$ cat src/rtl/regfile_arbiter.sv
// -----------------------------------------------------------------------------
// regfile_arbiter
//   Shares one 8-entry register file between requester A (core execute) and
//   requester B (debug/loader). Each accepted request is turned into exactly
//   one cycle of get/set/reset enables on the register file. The result goes
//   back on a per-requester valid/ready response channel. After every reset
//   the block clears the whole file once before it accepts any request.
//
//   Optional build macro:
//     REGFILE_ARB_FIXED_PRIORITY_EN  - when defined, A always wins a tie (B can
//                                      starve). When undefined, ties alternate
//                                      round-robin, and A wins the first tie
//                                      after reset.
// -----------------------------------------------------------------------------
module regfile_arbiter #(
    parameter int WORD_SIZE     = 16,
    parameter int REG_ADDR_SIZE = 3,
    parameter int REG_NUM       = 8
) (
    input  logic                     clock,
    input  logic                     reset_n,

    input  logic                     a_req_valid,
    output logic                     a_req_ready,
    input  logic [1:0]               a_req_op,
    input  logic [REG_ADDR_SIZE-1:0] a_req_num1,
    input  logic [REG_ADDR_SIZE-1:0] a_req_num2,
    input  logic [WORD_SIZE-1:0]     a_req_wdata,
    output logic                     a_resp_valid,
    input  logic                     a_resp_ready,
    output logic [WORD_SIZE-1:0]     a_resp_rdata1,
    output logic [WORD_SIZE-1:0]     a_resp_rdata2,

    input  logic                     b_req_valid,
    output logic                     b_req_ready,
    input  logic [1:0]               b_req_op,
    input  logic [REG_ADDR_SIZE-1:0] b_req_num1,
    input  logic [REG_ADDR_SIZE-1:0] b_req_num2,
    input  logic [WORD_SIZE-1:0]     b_req_wdata,
    output logic                     b_resp_valid,
    input  logic                     b_resp_ready,
    output logic [WORD_SIZE-1:0]     b_resp_rdata1,
    output logic [WORD_SIZE-1:0]     b_resp_rdata2,

    output logic [REG_ADDR_SIZE-1:0] rf_num1,
    output logic [REG_ADDR_SIZE-1:0] rf_num2,
    output logic [WORD_SIZE-1:0]     rf_set_val,
    output logic                     rf_get_enable,
    output logic                     rf_set_enable,
    output logic                     rf_reset_enable,
    input  logic [WORD_SIZE-1:0]     rf_out1,
    input  logic [WORD_SIZE-1:0]     rf_out2,

    output logic                     busy
);

    typedef enum logic [1:0] {
        INIT_CLR,
        IDLE,
        RD_CAP,
        RESP
    } state_t;

    localparam logic [1:0] OP_READ  = 2'b00;
    localparam logic [1:0] OP_WRITE = 2'b01;
    localparam logic [1:0] OP_CLEAR = 2'b10;

    // The index width must be able to address every register.
    if (REG_NUM > (1 << REG_ADDR_SIZE)) begin : g_bad_config
        $error("regfile_arbiter: REG_ADDR_SIZE too small for REG_NUM");
    end

    state_t                 state;
    logic                   serve_b;        // requester owning the current op
    logic                   a_resp_valid_q;
    logic                   b_resp_valid_q;
    logic [WORD_SIZE-1:0]   rdata1;
    logic [WORD_SIZE-1:0]   rdata2;

    logic                   a_wins_tie;
    logic                   grant_a;
    logic                   grant_b;
    logic                   any_grant;

    logic [1:0]             sel_op;
    logic [REG_ADDR_SIZE-1:0] sel_num1;
    logic [REG_ADDR_SIZE-1:0] sel_num2;
    logic [WORD_SIZE-1:0]   sel_wdata;

`ifdef REGFILE_ARB_FIXED_PRIORITY_EN
    assign a_wins_tie = 1'b1;
`else
    logic                   last_grant_b;   // 1 when B was granted most recently
    assign a_wins_tie = last_grant_b;
`endif

    // Grants are only given in IDLE, so nothing is accepted while an op is in
    // flight or while the post-reset clear is running.
    assign grant_a   = (state == IDLE) && a_req_valid && (!b_req_valid || a_wins_tie);
    assign grant_b   = (state == IDLE) && b_req_valid && !grant_a;
    assign any_grant = grant_a || grant_b;

    assign a_req_ready = grant_a;
    assign b_req_ready = grant_b;
    assign busy        = (state != IDLE);

    assign a_resp_valid  = a_resp_valid_q;
    assign b_resp_valid  = b_resp_valid_q;
    assign a_resp_rdata1 = rdata1;
    assign a_resp_rdata2 = rdata2;
    assign b_resp_rdata1 = rdata1;
    assign b_resp_rdata2 = rdata2;

    // Select the fields of whichever request is being granted.
    always_comb begin
        // NOTE: every output of a combinational block gets a default first, so
        // no path leaves it unassigned and no latch is inferred.
        sel_op    = a_req_op;
        sel_num1  = a_req_num1;
        sel_num2  = a_req_num2;
        sel_wdata = a_req_wdata;
        if (grant_b) begin
            sel_op    = b_req_op;
            sel_num1  = b_req_num1;
            sel_num2  = b_req_num2;
            sel_wdata = b_req_wdata;
        end
    end

    // Drive the register file in the accept cycle only; at most one enable.
    always_comb begin
        rf_num1         = '0;
        rf_num2         = '0;
        rf_set_val      = '0;
        rf_get_enable   = 1'b0;
        rf_set_enable   = 1'b0;
        rf_reset_enable = 1'b0;
        if (any_grant) begin
            case (sel_op)
                OP_READ: begin
                    rf_get_enable = 1'b1;
                    rf_num1       = sel_num1;
                    rf_num2       = sel_num2;
                end
                OP_WRITE: begin
                    rf_set_enable = 1'b1;
                    rf_num1       = sel_num1;
                    rf_set_val    = sel_wdata;
                end
                OP_CLEAR: rf_reset_enable = 1'b1;
                default:  ;
            endcase
        end
        // The post-reset clear is qualified by reset_n, so it does not fire
        // while reset is still held. It fires once, in the cycle after release.
        if ((state == INIT_CLR) && reset_n) begin
            rf_reset_enable = 1'b1;
        end
    end

    // Sequencer: accept, optional read capture, then hold the response.
    always_ff @(posedge clock or negedge reset_n) begin
        if (!reset_n) begin
            // NOTE: state is updated with non-blocking assignments, so every
            // register here samples the values from before the edge.
            state          <= INIT_CLR;
            serve_b        <= 1'b0;
            a_resp_valid_q <= 1'b0;
            b_resp_valid_q <= 1'b0;
            rdata1         <= '0;
            rdata2         <= '0;
`ifndef REGFILE_ARB_FIXED_PRIORITY_EN
            last_grant_b   <= 1'b1;
`endif
        end else begin
            case (state)
                INIT_CLR: state <= IDLE;
                IDLE: begin
                    if (any_grant) begin
                        serve_b <= grant_b;
`ifndef REGFILE_ARB_FIXED_PRIORITY_EN
                        last_grant_b <= grant_b;
`endif
                        if (sel_op == OP_READ) begin
                            state <= RD_CAP;
                        end else begin
                            state          <= RESP;
                            rdata1         <= '0;
                            rdata2         <= '0;
                            a_resp_valid_q <= grant_a;
                            b_resp_valid_q <= grant_b;
                        end
                    end
                end
                RD_CAP: begin
                    // The register file presents read data one cycle after get.
                    state          <= RESP;
                    rdata1         <= rf_out1;
                    rdata2         <= rf_out2;
                    a_resp_valid_q <= !serve_b;
                    b_resp_valid_q <= serve_b;
                end
                RESP: begin
                    if ((a_resp_valid_q && a_resp_ready) ||
                        (b_resp_valid_q && b_resp_ready)) begin
                        state          <= IDLE;
                        a_resp_valid_q <= 1'b0;
                        b_resp_valid_q <= 1'b0;
                    end
                end
                default: state <= INIT_CLR;
            endcase
        end
    end

endmodule

$ cat config.mk
export PLATFORM = asap7
export DESIGN_NAME = regfile_arbiter
export DESIGN_NICKNAME = d
export VERILOG_FILES = /design/src/rtl/regfile_arbiter.sv
export SDC_FILE = /design/constraint.sdc
export NUM_CORES = 1
export LEC_CHECK = 0
export BUFFER_PORTS_ARGS = -buffer_cell BUFx2_ASAP7_75t_R
export CAP_MARGIN = 10
export CORE_UTILIZATION = 40
export CORNER = TC
export DETAILED_ROUTE_END_ITERATION = 7
export GPL_ROUTABILITY_DRIVEN = 0
export PLACE_DENSITY = 0.77
export SLEW_MARGIN = 25
export SYNTH_ARGS = -nofsm -noshare
export SYNTH_HDL_FRONTEND = slang
export SYNTH_SLANG_ARGS = --single-unit
$ cat constraint.sdc
# times in ps, capacitances in fF
create_clock -name clock -period 310 [get_ports clock]
set_input_delay 62 -clock clock [delete_from_list [all_inputs] [get_ports clock]]
set_output_delay 62 -clock clock [all_outputs]
set_load 5 [all_outputs]
$ cat asap7_excerpts/config.mk
# Excerpt of asap7/config.mk
# The design's config.mk overrides what is set with ?=.
export DONT_USE_CELLS          = *x1p*_ASAP7* *xp*_ASAP7*
export DONT_USE_CELLS          += SDF* ICG*
export PLACE_DENSITY ?= 0.60
export MIN_ROUTING_LAYER       ?= M2
export MIN_CLK_ROUTING_LAYER   ?= M4
export MAX_ROUTING_LAYER       ?= M7
$ cat asap7_excerpts/tech.lef
# Excerpt of asap7/lef/asap7_tech_1x_201209.lef
LAYER M2
  TYPE ROUTING ;
  DIRECTION HORIZONTAL ;
  WIDTH 0.018 ;
  PITCH 0.045 0.036 ;
END M2
LAYER M3
  TYPE ROUTING ;
  DIRECTION VERTICAL ;
  PITCH 0.036 ;
  WIDTH 0.018 ;
END M3
LAYER M4
  TYPE ROUTING ;
  DIRECTION HORIZONTAL ;
  PITCH 0.048 ;
  WIDTH 0.024 ;
END M4
LAYER M5
  TYPE ROUTING ;
  DIRECTION VERTICAL ;
  PITCH 0.048 ;
  WIDTH 0.024 ;
END M5
LAYER M6
  TYPE ROUTING ;
  DIRECTION HORIZONTAL ;
  PITCH 0.064 ;
  WIDTH 0.032 ;
END M6
LAYER M7
  TYPE ROUTING ;
  DIRECTION VERTICAL ;
  PITCH 0.064 ;
  WIDTH 0.032 ;
  TYPE ROUTING ;
  DIRECTION VERTICAL ;
END M7
# Excerpt of asap7/lef/asap7sc7p5t_28_R_1x_220121a.lef
SITE asap7sc7p5t
  CLASS CORE ;
  SIZE 0.054 BY 0.270 ;
END asap7sc7p5t
$ cat asap7_excerpts/setRC.tcl
# Excerpt of asap7/setRC.tcl
# kohm/um and fF/um, for estimates until the routed wires are extracted.
set_layer_rc -layer M2 -resistance 4.62311E-02 -capacitance 1.84542E-01
set_layer_rc -layer M3 -resistance 3.63251E-02 -capacitance 1.53955E-01
set_layer_rc -layer M4 -resistance 2.03083E-02 -capacitance 1.89434E-01
set_layer_rc -layer M5 -resistance 1.93005E-02 -capacitance 1.71593E-01
set_layer_rc -layer M6 -resistance 1.18619E-02 -capacitance 1.76146E-01
set_layer_rc -layer M7 -resistance 1.25311E-02 -capacitance 1.47030E-01
set_wire_rc -signal -resistance 3.23151E-02 -capacitance 1.73323E-01
set_wire_rc -clock -resistance 5.13971E-02 -capacitance 1.44549E-01
$ cat asap7_excerpts/cells.lib
/* Parts of the Liberty data used for synthesis and timing (excerpt, values as in the source). It
   holds, for a selection of cell families, the type with the most instances after synthesis of run
   1. It also covers part of the worst setup path after layout of run 1. Delay tables are given for
   some arcs of that path. All files have the units and conditions of the first. Everything else is
   left out. */
/* asap7/lib/NLDM/asap7sc7p5t_INVBUF_RVT_TT_nldm_220122.lib.gz */
library (asap7sc7p5t_INVBUF_RVT_TT_nldm_211120) {
  delay_model : table_lookup;
  capacitive_load_unit (1,ff);
  leakage_power_unit : "1pW";
  time_unit : "1ps";
  voltage_unit : "1V";
  input_threshold_pct_fall : 50;
  input_threshold_pct_rise : 50;
  nom_temperature : 25;
  nom_voltage : 0.7;
  output_threshold_pct_fall : 50;
  output_threshold_pct_rise : 50;
  slew_lower_threshold_pct_fall : 10;
  slew_lower_threshold_pct_rise : 10;
  slew_upper_threshold_pct_fall : 90;
  slew_upper_threshold_pct_rise : 90;
  operating_conditions (PVT_0P7V_25C) {
    process : 1;
    temperature : 25;
    voltage : 0.7;
  }
  cell (BUFx2_ASAP7_75t_R) {
    area : 0.0729;
    leakage_power () {
      value : 136.426;
    }
    pin (Y) {
      direction : output;
      function : "A";
    }
    pin (A) {
      direction : input;
      capacitance : 0.534279;
      rise_capacitance : 0.534279;
      fall_capacitance : 0.53423;
    }
  }
  cell (INVx1_ASAP7_75t_R) {
    area : 0.04374;
    leakage_power () {
      value : 51.1588;
    }
    pin (Y) {
      direction : output;
      function : "!A";
    }
    pin (A) {
      direction : input;
      capacitance : 0.619928;
      rise_capacitance : 0.619928;
      fall_capacitance : 0.619647;
    }
  }
}
/* asap7/lib/NLDM/asap7sc7p5t_OA_RVT_TT_nldm_211120.lib.gz */
library (asap7sc7p5t_OA_RVT_TT_nldm_211120) {
  lu_table_template (delay_template_7x7_x1) {
    variable_1 : input_net_transition;
    variable_2 : total_output_net_capacitance;
  }
  cell (OA21x2_ASAP7_75t_R) {
    area : 0.10206;
    pin (Y) {
      direction : output;
      function : "(A1 * B) + (A2 * B)";
      timing () {
        related_pin : "A2";
        timing_sense : positive_unate;
        timing_type : combinational;
        cell_fall (delay_template_7x7_x1) {
          index_1 ("5, 10, 20, 40, 80, 160, 320");
          index_2 ("1.44, 2.88, 5.76, 11.52, 23.04, 46.08, 92.16");
          values ( \
            "23.7496, 27.2029, 32.9431, 43.0255, 62.0723, 99.6304, 174.522", \
            "25.1128, 28.5773, 34.3032, 44.415, 63.4473, 101.005, 175.893", \
            "28.2634, 31.7266, 37.4671, 47.5623, 66.6215, 104.268, 179.098", \
            "34.282, 37.7652, 43.53, 53.5663, 72.6427, 110.264, 185.039", \
            "42.9291, 46.6267, 52.5942, 62.9456, 82.053, 119.585, 194.456", \
            "55.0393, 59.0121, 65.3016, 75.7632, 95.0174, 132.842, 207.39", \
            "71.4792, 75.9554, 82.7653, 93.5677, 112.82, 150.28, 225.441" \
          );
        }
      }
    }
    pin (A1) {
      direction : input;
      capacitance : 0.554684;
      rise_capacitance : 0.547145;
      fall_capacitance : 0.554684;
    }
    pin (A2) {
      direction : input;
      capacitance : 0.584891;
      rise_capacitance : 0.583924;
      fall_capacitance : 0.584891;
    }
    pin (B) {
      direction : input;
      capacitance : 0.572654;
      rise_capacitance : 0.572654;
      fall_capacitance : 0.565111;
    }
  }
}
/* asap7/lib/NLDM/asap7sc7p5t_SEQ_RVT_TT_nldm_220123.lib */
library (asap7sc7p5t_SEQ_RVT_TT_nldm_220123) {
  cell (DFFASRHQNx1_ASAP7_75t_R) {
    area : 0.37908;
    leakage_power () {
      value : 288.555;
    }
    pin (QN) {
      direction : output;
      function : "IQN";
    }
    pin (CLK) {
      direction : input;
      capacitance : 0.462899;
      rise_capacitance : 0.462899;
      fall_capacitance : 0.461096;
    }
    pin (D) {
      direction : input;
      capacitance : 0.561679;
      rise_capacitance : 0.561679;
      fall_capacitance : 0.558755;
    }
    pin (RESETN) {
      direction : input;
      capacitance : 0.73979;
      rise_capacitance : 0.73979;
      fall_capacitance : 0.737324;
    }
    pin (SETN) {
      direction : input;
      capacitance : 1.07945;
      rise_capacitance : 1.07724;
      fall_capacitance : 1.07945;
    }
    ff (IQN,IQNN) {
      clear : "!SETN";
      clocked_on : "CLK";
      next_state : "!D";
      preset : "!RESETN";
    }
  }
}
/* asap7/lib/NLDM/asap7sc7p5t_SIMPLE_RVT_TT_nldm_211120.lib.gz */
library (asap7sc7p5t_SIMPLE_RVT_TT_nldm_211120) {
  lu_table_template (delay_template_7x7_x1) {
    variable_1 : input_net_transition;
    variable_2 : total_output_net_capacitance;
  }
  cell (AND2x4_ASAP7_75t_R) {
    area : 0.1458;
    pin (Y) {
      direction : output;
      function : "(A * B)";
      timing () {
        related_pin : "B";
        timing_sense : positive_unate;
        timing_type : combinational;
        cell_fall (delay_template_7x7_x1) {
          index_1 ("5, 10, 20, 40, 80, 160, 320");
          index_2 ("2.88, 5.76, 11.52, 23.04, 46.08, 92.16, 184.32");
          values ( \
            "18.3162, 21.3482, 26.6195, 36.3017, 55.1706, 92.8013, 167.824", \
            "19.9531, 23.0185, 28.2811, 37.9827, 56.8738, 94.4759, 169.524", \
            "23.5853, 26.6441, 31.7598, 41.4438, 60.4536, 98.0235, 173.079", \
            "29.9107, 33.0329, 38.357, 48.0821, 66.9339, 104.49, 179.53", \
            "38.7101, 42.114, 47.6299, 57.5061, 76.3985, 113.999, 188.973", \
            "51.1006, 54.7865, 60.7765, 70.838, 89.8479, 127.557, 202.445", \
            "68.4431, 72.7594, 79.2852, 89.8106, 108.917, 146.392, 221.453" \
          );
        }
      }
    }
    pin (A) {
      direction : input;
      capacitance : 1.02282;
      rise_capacitance : 1.02282;
      fall_capacitance : 1.00014;
    }
    pin (B) {
      direction : input;
      capacitance : 0.986417;
      rise_capacitance : 0.98545;
      fall_capacitance : 0.986417;
    }
  }
  cell (AND3x1_ASAP7_75t_R) {
    area : 0.08748;
    leakage_power () {
      value : 100.76;
    }
    pin (Y) {
      direction : output;
      function : "(A * B * C)";
    }
    pin (A) {
      direction : input;
      capacitance : 0.589755;
      rise_capacitance : 0.589102;
      fall_capacitance : 0.589755;
    }
    pin (B) {
      direction : input;
      capacitance : 0.553015;
      rise_capacitance : 0.553015;
      fall_capacitance : 0.541101;
    }
    pin (C) {
      direction : input;
      capacitance : 0.55229;
      rise_capacitance : 0.55229;
      fall_capacitance : 0.539277;
    }
  }
}
== Use of the excerpt's cells after synthesis of run 1 ==
{| class="wikitable"
|+ Cells by type
! library cell !! number !! area (µm²)
|-
| BUFx2 || 46 || 3.353
|-
| INVx1 || 43 || 1.881
|-
| DFFASRHQNx1 || 38 || 14.405
|-
| AND3x1 || 31 || 2.712
|-
| AND2x4 || 9 || 1.312
|-
| OA21x2 || 7 || 0.714
|-
| other types (24) || 102 || 11.314
|-
| all cells || 276 || 35.692
|}

== Slew, load and delay along the final worst setup path of run 1 ==
Extracted parasitics: loads include the wires, and delays are computed at the effective capacitance, not at the whole load.

* Kind: reg2out
* Launch clock arrival: 53.1 ps

{| class="wikitable"
|+ Arcs
! library cell !! timing arc !! transitions !! wire delay to the input (ps) !! slew at the input (ps) !! load (fF) !! arc delay (ps) !! output arrival (ps)
|-
| DFFASRHQNx1 || CLK to QN || rise to fall || 0.0 || 35.0 || 3.05 || 77.2 || 130.2
|-
| BUFx3 || A to Y || fall to fall || 0.4 || 39.8 || 1.62 || 28.4 || 159.0
|-
| OR3x1 || A to Y || fall to fall || 0.2 || 9.6 || 1.55 || 30.6 || 189.8
|-
| OA211x2 || A1 to Y || fall to fall || 0.3 || 17.9 || 2.70 || 38.0 || 228.1
|-
| OA21x2 || A2 to Y || fall to fall || 0.3 || 20.0 || 6.42 || 37.8 || 266.2
|-
| AND2x4 || B to Y || fall to fall || 1.6 || 29.9 || 1.51 || 25.2 || 293.1
|-
| BUFx6f || A to Y || fall to fall || 0.2 || 7.9 || 5.34 || 18.4 || 311.6
|}

* Arrival time: 312.5 ps
* Required time: 248.0 ps
* Slack: -64.5 ps

==> results of run 1 <==
-- through the flow --
stage / cells / instance area [sq um] / util / hold slack (ps) / worst slack, ps
floorplan: 313 / 37.31 / - / 35.33 / -3.453
global placement: 527 / 49.83 / 0.5778 / 66.88 / -23.75
detailed placement: 527 / 49.83 / 0.5778 / 66.60 / -28.83
CTS: 548 / 54.38 / 0.6305 / 27.36 / -63.85
global route: 554 / 55.21 / 0.6401 / 25.49 / -74.26
finish: 554 / 55.21 / 0.6401 / 28.31 / -64.51
-- registers in the layout (all words and copies together) (netlist names) --
register and cells:
a_resp_rdata1 16, a_resp_rdata2 16, state 2, a_resp_valid 1
a_wins_tie 1, b_resp_valid 1, serve_b 1
-- per-layer routing --
| layer | GRT usage | vias to the layer above |
|---|---|---|
| M7 | 0 | - |
| M6 | 0 | 0 |
| M5 | 0.03420 | 0 |
| M4 | 0.05771 | 70 |
| M3 | 0.1729 | 328 |
| M2 | 0.2111 | 1747 |
| M1 | - | 1307 |
-- cells by family (layout without fill, tap and decap cells) --
kind of cell,count (synthesis),after routing
other,1,38
AO/OA/AOI/OAI,72,74
flip-flops,38,38
buffers and inverters,97,265
AND/OR/NAND/NOR,68,71
-- repair_timing --
item / CTS / global route
resized for setup: 91 / 8
endpoints found under the setup margin: 59 / 59
pin swaps: 34 / 21
cloned: 3 / 2
setup buffers: 10 / 4
-- critical path, cell delays in order (launching register included) --
cell and delay (ps):
DFFASRHQNx1 77, BUFx3 28, OR3x1 31, OA211x2 38, OA21x2 38, AND2x4 25, BUFx6f 18
-- final cells by class --
class,count,area share
well taps,68,0.03591
clock inverters,1,0.001584
repair buffers,211,0.3311
flip-flops and latches,38,0.2609
inverters,46,0.03802
multi-input cells,145,0.2889
clock buffers,7,0.01347
tie cells,38,0.03010
-- cells in the final DEF (no fill, tap or decap), types with 2 or more instances in the layout --
master / count
BUFx6f: 29
AND2x2: 8
AND2x4: 12
BUFx2: 157
BUFx3: 28
AO21x1: 21
OA21x2: 9
AO32x2: 30
NAND2x2: 2
DFFASRHQNx1: 38
TIEHIx1: 38
INVx1: 43
AND3x1: 31
INVx2: 2
AND4x1: 2
AOI21x1: 4
OA211x2: 3
AO32x1: 2
OR3x2: 3
OR3x1: 4
NAND2x1: 2
BUFx12f: 2
-- worst max path at each step --
stage | to | slack (ps) | cells after the start
after CTS | rf_set_val[9] | -64 | 6
after detailed placement | rf_set_val[0] | -29 | 7
final | rf_set_val[9] | -65 | 6
after global routing | rf_set_val[4] | -74 | 6
after floorplan | rf_set_val[10] | -3 | 6
after global placement | rf_set_val[0] | -24 | 7
-- power by group --
part,leakage (uW),internal (uW),switching (uW)
sequential,0.00577,178,20.4
combinational,0.0472,276,377
clock,0.000989,42.2,48.9
total,0.0539,497,447
==> summary.txt, run 1 <==
Yosys
  • Share of the synthesized area in the top cell type: 0.4036
  • Syn_area_per_cell: 0.1293 sq um
  • Post-synthesis simple-gate area fraction: 0.1887
  • Yosys warning count: 1
  • Post-synth ARST share: 1.000
  • Adder-Cell Fraction of Synth Area: 0
  • Seq/Total Area, Yosys: 0.4036
  • Syn Inst Count: 276
  • Post-Syn Area: 35.69 sq um
  • Largest family of logic cells by synthesized area: compound AO/OA/AOI/OAI gates
  • Complex-gate fraction of the synthesized area: 0.2328
  • Largest cells by area after synthesis: DFFASRHQNx1, AO32x2, BUFx2, AND3x1, AO21x1
  • Yosys cell types: 30
  • Synth Register Bits: 38
  • Xor and xnor area share after synthesis: 0
  • Commonest cells in the netlist: BUFx2, INVx1, DFFASRHQNx1
  • Top-count cell post-synth: BUFx2
  • Area leader, netlist: DFFASRHQNx1
  • Most used DFF post-synth: DFFASRHQNx1

STA
  • Final Setup Violations: 26
  • Tcrit/Tclk final: 1.208
  • Final min period: 374.5 ps
  • Final Slew Violations: 0
  • RSZ-0062 raised after global routing: yes
  • Hold Fails Final Rpt: 0
  • Tightest Pin Transition: 120.9 ps
  • Slack of the critical path: -64.51 ps
  • Fmax: 2670 MHz
  • Worst slew margin: 0.6221
  • Worst Skew: 4.317 ps
  • Total negative setup slack: -1458 ps

Setup path
  • Worst-path maximum fanout: 5
  • RR Startpoint: state[0]$_DFFE_PN0P_
  • Setup crit end kind: primary output
  • Setup crit start: state[0]$_DFFE_PN0P_
  • Reg2reg setup slack: 4 ps
  • WS Path Type: reg2out
  • CP required: 248 ps
  • Startpoint types: register
  • Reg2reg end: a_resp_rdata1[13]$_DFFE_PN0P_
  • Crit path DAT: 313 ps
  • R2R cell count: 8

Floorplan
  • Row cnt: 34
  • Die height: 11.45 um
  • Starting Density: 0.4138
  • Die ar.: 131.0 sq um
  • CORE AREA: 86.26 sq um
  • Die Wd: 11.45 um
  • Total I/O pin count: 180

Hold path
  • Hold Path Depth: 2
  • WHS Endpoint: a_resp_rdata1[14]$_DFFE_PN0P_
  • Hold_sp: rf_out1[14]
  • Hold Path Class: in2reg

Run status
  • Status: finished, violations left
  • Violated checks: setup timing

Route
  • M3 wire len: 462 um
  • Top layer used by detailed routing: M5
  • DR pass1 iterations: 4
  • Routed WL: 1.055 mm
  • Routed wl M4: 171 um
  • 1st-iter DRT viols: 176
  • Via count: 3,452
  • Antenna Nets Post-Route: 0
  • M2 Wirelength: 361 um
  • Detailed-route DRC error count: 0
  • Wire per inst: 1.904 um
  • Vias/cell: 6.231

Power and ir drop
  • Pwr Total: 943.6 uW
  • Worst vdd ir: 0.005546 V
  • Leak: 0.05395 uW
  • Power Density: 17,090 nW/um^2

Finish
  • Nets: 571
  • Fill cell count: 441
  • Flip-flop and latch area: 14.41 sq um
  • Multi-input logic area: 15.95 sq um
  • P&R area growth vs syn: 54.70%
  • ANT cells: 0
  • Layout cell share with drive strength beyond 1: 0.6091

Clocking
  • Hold_buf cts: 0
  • CTS tree: built
  • Root Driver: BUFx2
  • Clock buffer depth: 2
  • Clock buffer count from CTS: 5
  • Clock-pin slew on the worst setup and hold paths: 35 ps
  • CTS Sinks: 38
  • Skew-Pair Late Insertion Delay: 53 ps
  • Htree depth: 2

Global route
  • Total GRT Usage: 0.09606
  • GRT overflow: 0
  • Largest net degree at the start of global routing: 39
  • First-pass GRT wire length: 1.660 mm
  • Vias in the first global route: 3,351

Place
  • PortBufs: 179
  • HPWL Detailed: 763.6 um

Flow run
  • MaxCap Viol Count: 0
No activity file was read; power rests on OpenSTA's default activity.
==> run 2: changes to the inputs <==
--- a/config.mk
+++ b/config.mk
@@ -12,6 +12,7 @@
 export DETAILED_ROUTE_END_ITERATION = 7
 export GPL_ROUTABILITY_DRIVEN = 0
 export PLACE_DENSITY = 0.77
+export SETUP_SLACK_MARGIN = 30.0
 export SLEW_MARGIN = 25
 export SYNTH_ARGS = -nofsm -noshare
 export SYNTH_HDL_FRONTEND = slang
==> summary.txt, run 2 (synthesis gave the netlist of run 1 again) <==
STA
  • Tightest Pin Transition: 114.3 ps (was 120.9 ps)
  • Final min period: 374.1 ps (was 374.5 ps)
  • Fmax: 2673 MHz (was 2670 MHz)
  • Worst Skew: 5.349 ps (was 4.317 ps)
  • Worst slew margin: 0.6427 (was 0.6221)
  • Slack of the critical path: -64.12 ps (was -64.51 ps)
  • Hold Fails Final Rpt: 0 (unchanged)
  • Final Slew Violations: 0 (unchanged)
  • Tcrit/Tclk final: 1.207 (was 1.208)
  • Final Setup Violations: 25 (was 26)
  • RSZ-0062 raised after global routing: yes (unchanged)

Finish
  • Commonest non-fill, non-tap cells in the layout: BUFx2, INVx1, DFFASRHQNx1, TIEHIx1, BUFx6f (was BUFx2, INVx1, DFFASRHQNx1, TIEHIx1, AND3x1)
  • Most common library cell in the layout ignoring fill and taps: BUFx2 (unchanged)
  • Layout cell share with drive strength beyond 1: 0.6159 (was 0.6091)
  • P&R area growth vs syn: 54.37% (was 54.70%)
  • Flip-flop and latch area: 14.41 sq um (unchanged)
  • Fin cells: 547 (was 554)
  • Nets: 564 (was 571)
  • Fill cell count: 478 (was 441)
  • ANT cells: 0 (unchanged)
  • Multi-input logic area: 16.61 sq um (was 15.95 sq um)

Setup path
  • Worst-path maximum fanout: 5 (unchanged)
  • CP required: 248 ps (about the same)
  • WS Path Type: reg2out (unchanged)
  • Setup crit end kind: primary output (unchanged)
  • Startpoint types: register (unchanged)
  • Crit path DAT: 312 ps (was 313 ps)

Power and ir drop
  • Worst vdd ir: 0.005147 V (was 0.005546 V)
  • Pwr Total: 931.3 uW (was 943.6 uW)
  • Leak: 0.05394 uW (was 0.05395 uW)
  • Power Density: 16,900 nW/um^2 (was 17,090 nW/um^2)

Floorplan
  • Total I/O pin count: 180 (unchanged)
  • Die ar.: 131.0 sq um (unchanged)
  • Row cnt: 34 (unchanged)
  • Die height: 11.45 um (unchanged)
  • Starting Density: 0.4138 (unchanged)
  • CORE AREA: 86.26 sq um (unchanged)
  • Die Wd: 11.45 um (unchanged)

Route
  • DR pass1 iterations: 3 (was 4)
  • Routed WL: 1.088 mm (was 1.055 mm)
  • 1st-iter DRT viols: 69 (was 176)
  • Detailed-route DRC error count: 0 (unchanged)
  • Vias/cell: 6.327 (was 6.231)
  • Wire per inst: 1.989 um (was 1.904 um)
  • Via count: 3,461 (was 3,452)
  • Antenna Nets Post-Route: 0 (unchanged)

Clocking
  • Clock buffer depth: 2 (unchanged)
  • CTS Sinks: 38 (unchanged)
  • Skew-Pair Late Insertion Delay: 52 ps (was 53 ps)
  • Clock buffer count from CTS: 5 (unchanged)
  • CTS tree: built (unchanged)
  • Clock-pin slew on the worst setup and hold paths: 34 ps (was 35 ps)
  • Htree depth: 2 (unchanged)
  • Root Driver: BUFx2 (unchanged)
  • Hold_buf cts: 0 (unchanged)

Hold path
  • Hold Path Class: in2reg (unchanged)

Place
  • PortBufs: 179 (unchanged)
  • Inst Count DP: 526 (was 527)
  • HPWL Detailed: 778.2 um (was 763.6 um)

Global route
  • Largest net degree at the start of global routing: 39 (unchanged)
  • Total GRT Usage: 0.09784 (was 0.09606)
  • First-pass GRT wire length: 1.679 mm (was 1.660 mm)
  • Busiest grt layer: M2 (unchanged)
  • M3 Resource Use GR: 0.1875 (was 0.1729)
  • Global routing usage on M4: 0.06492 (was 0.05771)
  • M2 usage: 0.2014 (was 0.2111)
  • GRT overflow: 0 (unchanged)
  • Vias in the first global route: 3,409 (was 3,351)

Run status
  • Status: finished, violations left (unchanged)
  • Violated checks: setup timing (unchanged)

Flow run
  • MaxCap Viol Count: 0 (unchanged)
## run 2: area by class of cell
cell class                 count  share of cell area
inverter                      46             0.03811
tap                           68             0.03599
multi-input combinational    145              0.3014
timing repair buffer         204              0.3181
sequential                    38              0.2614
tie                           38             0.03017
clock buffer                   8             0.01482
## run 2: worst max-delay path, stage by stage, from the launching register on
cell	delay [ps]
DFFASRHQNx1	82
AND3x4	42
BUFx6f	19
AND4x2	34
AO21x2	29
AND3x4	31
BUFx6f	19
## run 2: stage by stage
| stage | hold slack [ps] | cell area, sq um | TNS [ps] | util | setup WS (ps) |
|---|---|---|---|---|---|
| 2_1_floorplan | 35.33 | 37.89 | -30.44 | - | -3.382 |
| 3_3_place_gp | 65.15 | 50.29 | -872.9 | 0.5830 | -25.31 |
| 3_5_place_dp | 66.48 | 50.29 | -908.5 | 0.5830 | -28.76 |
| 4_1_cts | 29.33 | 54.56 | -1423 | 0.6325 | -64.30 |
| 5_1_grt | 26.32 | 55.10 | -1648 | 0.6388 | -71.80 |
| 6_report | 31.34 | 55.10 | -1437 | 0.6388 | -64.12 |
## run 2: routing by layer
layer | part of all wire | wire length (um)
M5 | 0.044 | 48
M2 | 0.35 | 382
M3 | 0.45 | 489
M7 | 0 | 0
M6 | 0 | 0
M4 | 0.15 | 168
## run 2: worst paths after layout
kind | from | endpoint | slack [ps] | cells after the start
min in group asynchronous | reset_n | serve_b$_DFFE_PN0P_ | 38 | 2
hold reg to reg | serve_b$_DFFE_PN0P_ | serve_b$_DFFE_PN0P_ | 63 | 1
setup reg to reg | state[1]$_DFFE_PN0P_ | a_resp_rdata2[15]$_DFFE_PN0P_ | 3 | 7
setup / recovery | state[1]$_DFFE_PN0P_ | rf_num2[0] | -64 | 6
max in group asynchronous | reset_n | a_wins_tie$_DFFE_PN1P_ | 215 | 2
hold / removal | rf_out1[14] | a_resp_rdata1[14]$_DFFE_PN0P_ | 31 | 2
## run 2: where the power goes
group / internal, uW / total, uW / switching (uW)
registers: 178 / 200 / 21.0
logic: 263 / 643 / 380
clock network: 43.8 / 88.7 / 44.9
total: 485 / 931 / 446
## run 2: what timing repair did
| action | CTS | global route |
|---|---|---|
| setup endpoints to repair | 60 | 62 |
| pin swaps | 34 | 24 |
| gates resized for setup | 85 | 14 |
| setup buffers | 7 | 1 |
| gates cloned | 4 | 1 |
==> run 3: changes to the inputs <==
==> constraint.sdc (replaced) <==
# times in ps, capacitances in fF
create_clock -name clock -period 310 [get_ports clock]
set_input_delay 31 -clock clock [delete_from_list [all_inputs] [get_ports clock]]
set_output_delay 31 -clock clock [all_outputs]
set_load 5 [all_outputs]
==> summary.txt, run 3 (synthesis gave the netlist of run 1 again) <==
Clocking
  • Clock buffer count from CTS: 5 (unchanged)
  • Root Driver: BUFx2 (unchanged)
  • Skew-Pair Late Insertion Delay: 54 ps (was 52 ps)
  • Clock buffer depth: 2 (unchanged)
  • CTS Sinks: 38 (unchanged)
  • CTS tree: built (unchanged)
  • Clock-pin slew on the worst setup and hold paths: 40 ps (was 34 ps)
  • Htree depth: 2 (unchanged)

Route
  • Vias/cell: 6.192 (was 6.327)
  • DR pass1 iterations: 3 (unchanged)
  • 1st-iter DRT viols: 135 (was 69)
  • Routed WL: 1.093 mm (was 1.088 mm)
  • Wire per inst: 1.904 um (was 1.989 um)
  • Detailed-route DRC error count: 0 (unchanged)
  • Antenna Nets Post-Route: 0 (unchanged)
  • Via count: 3,554 (was 3,461)

STA
  • Worst Skew: 5.287 ps (was 5.349 ps)
  • Worst slew margin: 0.6386 (was 0.6427)
  • Slack of the critical path: -35.74 ps (was -64.12 ps)
  • Final Slew Violations: 0 (unchanged)
  • Tcrit/Tclk final: 1.115 (was 1.207)
  • Final min period: 345.7 ps (was 374.1 ps)
  • Tightest Pin Transition: 115.7 ps (was 114.3 ps)
  • Fmax: 2892 MHz (was 2673 MHz)
  • Hold Fails Final Rpt: 0 (unchanged)
  • RSZ-0062 raised after global routing: yes (unchanged)
  • Final Setup Violations: 25 (unchanged)

Global route
  • First-pass GRT wire length: 1.701 mm (was 1.679 mm)
  • Total GRT Usage: 0.09904 (was 0.09784)
  • GRT overflow: 0 (unchanged)
  • Vias in the first global route: 3,522 (was 3,409)
  • Largest net degree at the start of global routing: 39 (unchanged)

Floorplan
  • Die ar.: 131.0 sq um (unchanged)
  • Die height: 11.45 um (unchanged)
  • Total I/O pin count: 180 (unchanged)
  • CORE AREA: 86.26 sq um (unchanged)
  • Row cnt: 34 (unchanged)
  • Die Wd: 11.45 um (unchanged)
  • Starting Density: 0.4138 (unchanged)

Finish
  • Final Instance Area: 56.37 sq um (was 55.10 sq um)
  • Layout cell share with drive strength beyond 1: 0.6285 (was 0.6159)
  • Fill cell count: 440 (was 478)
  • Most common library cell in the layout ignoring fill and taps: BUFx2 (unchanged)
  • Nets: 591 (was 564)
  • P&R area growth vs syn: 57.92% (was 54.37%)
  • Core Util, Final: 0.6535 (was 0.6388)
  • ANT cells: 0 (unchanged)
  • Commonest non-fill, non-tap cells in the layout: BUFx2, INVx1, DFFASRHQNx1, TIEHIx1 (was BUFx2, INVx1, DFFASRHQNx1, TIEHIx1, BUFx6f)

Setup path
  • Crit path DAT: 315 ps (was 312 ps)
  • Setup crit end kind: primary output (unchanged)
  • Startpoint types: register (unchanged)
  • Crit path buf inv count: 2 (unchanged)
  • Cell breakdown of the critical path: INVx2, OR3x1, OA211x2, OA21x2, AND2x4, BUFx6f (was AND3x4, BUFx6f, AND4x2, AO21x2, AND3x4, BUFx6f)
  • CP top delay family: compound AO/OA/AOI/OAI gates (was simple AND/OR/NAND/NOR gates)
  • CP required: 279 ps (was 248 ps)
  • CP max stage cell: DFFASRHQNx1 (unchanged)
  • Worst-path maximum fanout: 8 (was 5)
  • WS Path Type: reg2out (unchanged)
  • CP max stage delay: 78 ps (was 82 ps)

Place
  • HPWL Detailed: 765.9 um (was 778.2 um)
  • PortBufs: 179 (unchanged)
  • Post-DP Area: 49.05 sq um (was 50.29 sq um)

Power and ir drop
  • Worst vdd ir: 0.004965 V (was 0.005147 V)
  • Pwr Total: 917.7 uW (was 931.3 uW)
  • Leak: 0.05429 uW (was 0.05394 uW)
  • Power Density: 16,280 nW/um^2 (was 16,900 nW/um^2)

Flow run
  • MaxCap Viol Count: 0 (unchanged)

Run status
  • Status: finished, violations left (unchanged)
  • Violated checks: setup timing (unchanged)

Hold path
  • Hold Path Class: in2async (was in2reg)
[run 3: cell types whose count changed in the layout (fill, tap and decap cells not counted), moves of 2 or more]
cell    delta
BUFx2     +31
AND3x4     -3
AND3x1     +2
BUFx3      -2
BUFx4f     -2
BUFx6f     -2
INVx3      +2
[run 3: report_power, final]
group / switching [uW] / internal, uW / leakage [uW]
clock: 52.6 / 21.3 / 0.000622
combinational: 377 / 269 / 0.0479
sequential: 19.5 / 178 / 0.00577
[run 3: cell type report]
class | instances | area (sq um) | share of cell area
clock buffer | 5 | 0.3645 | 0.006467
clock inverter | 3 | 0.2479 | 0.004397
inverter | 46 | 2.085 | 0.03699
multi-input combinational | 144 | 16.10 | 0.2856
sequential | 38 | 14.41 | 0.2556
tap | 68 | 1.983 | 0.03518
tie | 38 | 1.662 | 0.02949
timing repair buffer | 232 | 19.52 | 0.3464
[run 3: metal layers]
metal  part of all wire  GRT usage  up-vias  wire length [um]
M1                    -          -     1345                 -
M4                 0.15    0.05921       62               169
M2                 0.33     0.2035     1815               365
M6                    0          0        0                 0
M3                 0.46     0.1902      332               502
M7                    0          0        -                 0
M5                0.051    0.03514        0                56
[run 3: timing repair]
item	CTS	global route
hold endpoints to repair	32	0
resized for setup	93	8
gates cloned	5	0
pin swaps	26	11
setup buffers	8	3
hold buffers	32	0
endpoints found under the setup margin	60	58
[run 3: path summary, 6_finish.rpt]
check / startpoint / end / slack (ps) / cells after the start
min: reset_n / a_resp_rdata1[14]$_DFFE_PN0P_ / 3 / 2
max reg2reg: state[0]$_DFFE_PN0P_ / a_resp_rdata2[2]$_DFFE_PN0P_ / 16 / 5
max: state[1]$_DFFE_PN0P_ / rf_set_val[14] / -36 / 6
min reg2reg: serve_b$_DFFE_PN0P_ / serve_b$_DFFE_PN0P_ / 62 / 1
min in group clock: rf_out1[14] / a_resp_rdata1[14]$_DFFE_PN0P_ / 11 / 3
max in group asynchronous: reset_n / a_wins_tie$_DFFE_PN1P_ / 247 / 2
[run 3: through the flow]
stage / std cells / worst slack, ps / hold WS [ps] / setup TNS [ps]
after floorplan: 313 / 27.55 / 4.332 / 0
after global placement: 518 / -6.778 / 60.23 / -188.5
after detailed placement: 518 / -10.04 / 60.71 / -275.4
after CTS: 571 / -36.22 / 4.419 / -687.8
after global routing: 574 / -45.95 / 4.403 / -915.2
final: 574 / -35.74 / 3.487 / -658.1
[run 3: worst register-to-register path: stages (launching register included)]
cell and delay (ps):
DFFASRHQNx1 73, BUFx4 54, AND2x2 39, NOR2x2 17, OR3x4 59, AO32x2 48
